File: config.mk
export PLATFORM = asap7
export DESIGN_NAME = intra4_rd_select
export DESIGN_NICKNAME = d
export VERILOG_FILES = /design/src/rtl/intra4_rd_select.sv
export SDC_FILE = /design/constraint.sdc
export NUM_CORES = 2
export LEC_CHECK = 0
export BUFFER_PORTS_ARGS = -buffer_cell BUFx4_ASAP7_75t_R
export CAP_MARGIN = 25
export CORE_MARGIN = 1.2
export CORE_UTILIZATION = 54
export CORNER = TC
export CTS_CLUSTER_DIAMETER = 5
export CTS_CLUSTER_SIZE = 24
export DETAILED_ROUTE_END_ITERATION = 16
export MAX_ROUTING_LAYER = M5
export PLACE_DENSITY = 0.78
export SKIP_LAST_GASP = 1
export SYNTH_ARGS = -nofsm -noshare
export SYNTH_HDL_FRONTEND = slang
export SYNTH_SLANG_ARGS = --single-unit
File: constraint.sdc
# times in ps, capacitances in fF
create_clock -name clk -period 1860 [get_ports clk]
set_input_delay 186 -clock clk [delete_from_list [all_inputs] [get_ports clk]]
set_output_delay 186 -clock clk [all_outputs]
set_load 2 [all_outputs]
File: src/rtl/intra4_rd_select.sv
// intra4_rd_select: RD-score evaluation and best-mode tracking for one 4x4
// sub-block of the intra-4x4 mode decision. One candidate per mode arrives
// from the spectral-distortion stage. Each candidate's score is computed in
// a two-stage pipeline and folded into a running minimum.
module intra4_rd_select #(
  parameter int unsigned NUM_MODES  = 10,
  parameter int unsigned DISTO_MULT = 256
) (
  input  logic               clk,
  input  logic               rst_n,
  input  logic               start,
  input  logic [15:0]        tlambda,
  input  logic [15:0]        lambda,
  input  logic               cand_valid,
  input  logic [3:0]         cand_mode,
  input  logic signed [31:0] disto,
  input  logic [31:0]        sse,
  input  logic [31:0]        rate,
  input  logic [15:0]        hdr,
  output logic               busy,
  output logic               done,
  output logic [3:0]         best_mode,
  output logic [63:0]        best_score,
  output logic [31:0]        best_sd
);

  localparam int unsigned CW = $clog2(NUM_MODES + 1);

  typedef enum logic [1:0] {
    S_IDLE,
    S_COLLECT,
    S_FLUSH,
    S_DONE
  } state_t;

  state_t        state_q, state_d;
  logic [CW-1:0] cnt_q, cnt_d;
  logic [15:0]   tlambda_q, tlambda_d;
  logic [15:0]   lambda_q, lambda_d;

  // Stage 1: SD and the rate term
  logic          s1_valid_q, s1_valid_d;
  logic [3:0]    s1_mode_q, s1_mode_d;
  logic [31:0]   s1_sse_q, s1_sse_d;
  logic [31:0]   s1_sd_q, s1_sd_d;
  logic [63:0]   s1_rl_q, s1_rl_d;

  // Stage 2: full score
  logic          s2_valid_q, s2_valid_d;
  logic [3:0]    s2_mode_q, s2_mode_d;
  logic [31:0]   s2_sd_q, s2_sd_d;
  logic [63:0]   s2_score_q, s2_score_d;

  // Tracker. have_best stands in for the all-ones initial best score, so
  // the visible outputs hold their old values until a new candidate lands.
  logic          have_best_q, have_best_d;
  logic [3:0]    best_mode_q, best_mode_d;
  logic [63:0]   best_score_q, best_score_d;
  logic [31:0]   best_sd_q, best_sd_d;

  logic          accept;
  logic [31:0]   dc;
  logic [47:0]   sd_prod;

  // Datapath: clamp distortion, scale to SD, build score terms
  always_comb begin
    dc         = disto[31] ? '0 : $unsigned(disto);
    sd_prod    = 48'(tlambda_q) * 48'(dc);
    s1_mode_d  = cand_mode;
    s1_sse_d   = sse;
    s1_sd_d    = (tlambda_q == 16'd0) ? '0 : 32'((sd_prod + 48'd128) >> 8);
    s1_rl_d    = (64'(rate) + 64'(hdr)) * 64'(lambda_q);
    s2_mode_d  = s1_mode_q;
    s2_sd_d    = s1_sd_q;
    s2_score_d = s1_rl_q + 64'(DISTO_MULT) * (64'(s1_sse_q) + 64'(s1_sd_q));
  end

  // Control: FSM next state, candidate counting, pipeline valids, tracker
  always_comb begin
    accept       = cand_valid && (state_q == S_COLLECT) && !start;
    state_d      = state_q;
    cnt_d        = cnt_q;
    tlambda_d    = tlambda_q;
    lambda_d     = lambda_q;
    s1_valid_d   = accept;
    s2_valid_d   = s1_valid_q;
    have_best_d  = have_best_q;
    best_mode_d  = best_mode_q;
    best_score_d = best_score_q;
    best_sd_d    = best_sd_q;

    if (s2_valid_q && (!have_best_q || (s2_score_q < best_score_q))) begin
      have_best_d  = 1'b1;
      best_mode_d  = s2_mode_q;
      best_score_d = s2_score_q;
      best_sd_d    = s2_sd_q;
    end

    if (start) begin
      // start from any state restarts; in-flight work and tracker are dropped
      state_d     = S_COLLECT;
      cnt_d       = '0;
      tlambda_d   = tlambda;
      lambda_d    = lambda;
      s1_valid_d  = 1'b0;
      s2_valid_d  = 1'b0;
      have_best_d = 1'b0;
      best_mode_d  = best_mode_q;
      best_score_d = best_score_q;
      best_sd_d    = best_sd_q;
    end else begin
      case (state_q)
        S_COLLECT: begin
          if (cand_valid) begin
            cnt_d = cnt_q + CW'(1);
            if (cnt_q == CW'(NUM_MODES - 1)) state_d = S_FLUSH;
          end
        end
        S_FLUSH: begin
          if (!s1_valid_q && !s2_valid_q) state_d = S_DONE;
        end
        S_DONE:  state_d = S_IDLE;
        default: state_d = S_IDLE;
      endcase
    end
  end

  // State and pipeline registers
  always_ff @(posedge clk or negedge rst_n) begin
    if (!rst_n) begin
      state_q      <= S_IDLE;
      cnt_q        <= '0;
      tlambda_q    <= '0;
      lambda_q     <= '0;
      s1_valid_q   <= 1'b0;
      s1_mode_q    <= '0;
      s1_sse_q     <= '0;
      s1_sd_q      <= '0;
      s1_rl_q      <= '0;
      s2_valid_q   <= 1'b0;
      s2_mode_q    <= '0;
      s2_sd_q      <= '0;
      s2_score_q   <= '0;
      have_best_q  <= 1'b0;
      best_mode_q  <= '0;
      best_score_q <= '0;
      best_sd_q    <= '0;
    end else begin
      state_q      <= state_d;
      cnt_q        <= cnt_d;
      tlambda_q    <= tlambda_d;
      lambda_q     <= lambda_d;
      s1_valid_q   <= s1_valid_d;
      s1_mode_q    <= s1_mode_d;
      s1_sse_q     <= s1_sse_d;
      s1_sd_q      <= s1_sd_d;
      s1_rl_q      <= s1_rl_d;
      s2_valid_q   <= s2_valid_d;
      s2_mode_q    <= s2_mode_d;
      s2_sd_q      <= s2_sd_d;
      s2_score_q   <= s2_score_d;
      have_best_q  <= have_best_d;
      best_mode_q  <= best_mode_d;
      best_score_q <= best_score_d;
      best_sd_q    <= best_sd_d;
    end
  end

  assign busy       = (state_q == S_COLLECT) || (state_q == S_FLUSH);
  assign done       = (state_q == S_DONE);
  assign best_mode  = best_mode_q;
  assign best_score = best_score_q;
  assign best_sd    = best_sd_q;

endmodule
==> flow_summary.json <==
{
  "run_status": "completed",
  "synth_commonest_cells": "INVx1 (1,475), FAx1 (802), NOR2x1 (658)",
  "slowest_stage": "FAx1",
  "final.setup.tns_ps": 0,
  "endpoint_kind": "register",
  "ys_types": 47,
  "io_pins": 254,
  "holdCritPathClass": "register to register",
  "cts_hold_buf": 0,
  "grt_use_total_pct": 15.7,
  "ys_seq_elements": 327,
  "hpwl_mm": 11.2,
  "grt_pass1_wl_mm": 22.5,
  "post-cts-setup-buffer-count": 0,
  "seq_area_frac_synth_pct": 18.5,
  "wl_m3_mm": 7.32,
  "cts-root-buf": "BUFx8",
  "wl_mm": 13.9,
  "grt_pass1_vias": 44133,
  "rsz0062_at_grt": "no",
  "via_per_inst": 6.97,
  "ys_async_sr_fraction_pct": 100,
  "drcViolationCount": 0,
  "clk_pin_slew_ps": 12,
  "io_buffer_count": 238,
  "wl_m2_mm": 4.17,
  "max_freq_mhz": 642,
  "worst_setup_path_start_kind": "input pin",
  "hold_viol": 0,
  "cap_violations": 0,
  "reg2reg_depth": 26,
  "grt_max_degree": 107,
  "crit_type": "input pin to register",
  "crit_path_frequent_cell": "MAJx2",
  "syn_inst": 5646,
  "core_um2": 1220,
  "ant_nets": 0,
  "netlist_area_um2": 671,
  "worst_path_largest_cell_delay_ps": 90,
  "path_max_fanout": 16,
  "dieArea_um2": 1420,
  "ys_warn_count": 1,
  "setup_viol": 0,
  "skew_ps": 15.0,
  "cts_buffer_depth": 3,
  "yosysTopAreaCell": "FAx1",
  "dr.pass1.iters": 4,
  "hold_depth": 1,
  "finalWeightedCongestion": 0.680,
  "clock_sinks": 327,
  "n_fill_cell": 6282,
  "overflow": 0,
  "synth.area.top_cells": "FAx1 (24%), DFFASRHQNx1 (18%), INVx1 (9.6%)",
  "placementRows": 129,
  "dieHeight_um": 37.6,
  "synthToLayoutAreaGrowth_pct": 9.32,
  "cts_tree": "built",
  "yosysTopAreaCellShare_pct": 24.4,
  "fin_crit_ps": 1558,
  "drive_gt1_share_pct": 28.8,
  "vias": 44919,
  "diodes": 0,
  "critical_path_arrival_ps": 1640,
  "clkLatencyLatePin_ps": 111,
  "layout.nets": 7031,
  "wl_per_cell_um": 2.16,
  "start_util_pct": 54.8,
  "h-tree-depth": 2,
  "synthFlopType": "DFFASRHQNx1",
  "slew_violations": 0,
  "drt-initial-drc-count": 1099,
  "post-route-period-util_pct": 83.7,
  "max_slew_margin_pct": 22.0,
  "synth_most_common_cell": "INVx1",
  "required_ps": 1942,
  "routed-wl-m4_mm": 1.90,
  "numCtsBuffers": 56,
  "avgSynthCellArea_um2": 0.119,
  "worst_pin_slew_ps": 250,
  "ctsResizeCount": 0,
  "die_w_um": 37.6
}
## final cells by class
class                   count  area (µm²)  area share, %
flip-flops and latches    327         124           16.9
clock inverters            47        10.4           1.41
repair buffers            278        27.9           3.80
tie cells                 342        15.0           2.04
clock buffers              59        18.0           2.45
multi-input cells        3597         464           63.3
inverters                1475        64.5           8.81
well taps                 323        9.42           1.28
## path summary, 6_finish.rpt
path,startpoint,slack (ps),end
max,hdr[0],302,s1_rl_q[45]
min,s1_rl_q[1],43,s2_score_q[1]
max reg2reg,tlambda_q[3],651,s1_sd_q[31]
min reg2reg,s1_rl_q[1],43,s2_score_q[1]
max in group asynchronous,rst_n,1368,best_score[13]
min in group asynchronous,rst_n,82,best_sd[24]
## stage by stage
stage | instances | hold WS, ps | util, % | setup slack, ps | area (µm²)
global route | 6448 | 44.8 | 59.9 | 250 | 733
CTS | 6448 | 42.9 | 59.9 | 313 | 733
floorplan | 5986 | 46.6 | - | 302 | 685
global placement | 6342 | 47.1 | 57.6 | 221 | 705
detailed placement | 6342 | 47.2 | 57.6 | 203 | 705
finish | 6448 | 43.2 | 59.9 | 302 | 733
## per-layer routing
metal  vias to the layer above  share of wire, %  global-route usage (%)
M1                       15455                 -                       -
M2                       25869                30                    26.6
M3                        3202                52                    25.8
M4                         393                14                    3.31
M5                           0               4.0                    2.94
M6                           0                 0                       -
M7                           -                 0                       -
## worst max-delay path: cells and delay by family
family                     cells  cell delay (ps)
AOI/OAI and AO/OA             11              323
xor gates and xnor gates       3              142
buffers and inverters          6              121
adders and majority gates     17              666
and+or+nand+nor                7              187
## cell families after synthesis
group	synth area share, %
xor gates and xnor gates	10.8
AOI/OAI and AO/OA	8.77
adders and majority gates	27.5
and+or+nand+nor	22.1
DFF	18.5
other	0.0130
buffers and inverters	12.3
## placed cells by master, fill, tap and decap left out, drive strengths merged, types with 11 or more instances in the layout
master        n
BUF         337
XOR2        195
AO21        123
OR4          25
NOR3         11
AND2        100
AO221        17
DFFASRHQN   327
CKINVDC      22
OR3         109
AOI21        19
OAI21        39
TIEHI       327
OAI22        11
OA21        188
OR2         399
FA          802
OA211        41
NOR2        658
AO22         23
AND3        144
XNOR2       258
AND4         19
TIELO        15
INV        1500
NAND2       182
MAJ         159
## flip-flops by register name, summed over array words and instances, names as in the netlist, 32 cells and up
name	cells
best_score	49
best_sd	32
s1_rl_q	48
s1_sd_q	32
s1_sse_q	32
s2_score_q	49
s2_sd_q	32
Power is left out: the tool's default activity adds up to more than one toggle a clock period on the data nets, which glitch-free logic cannot reach.
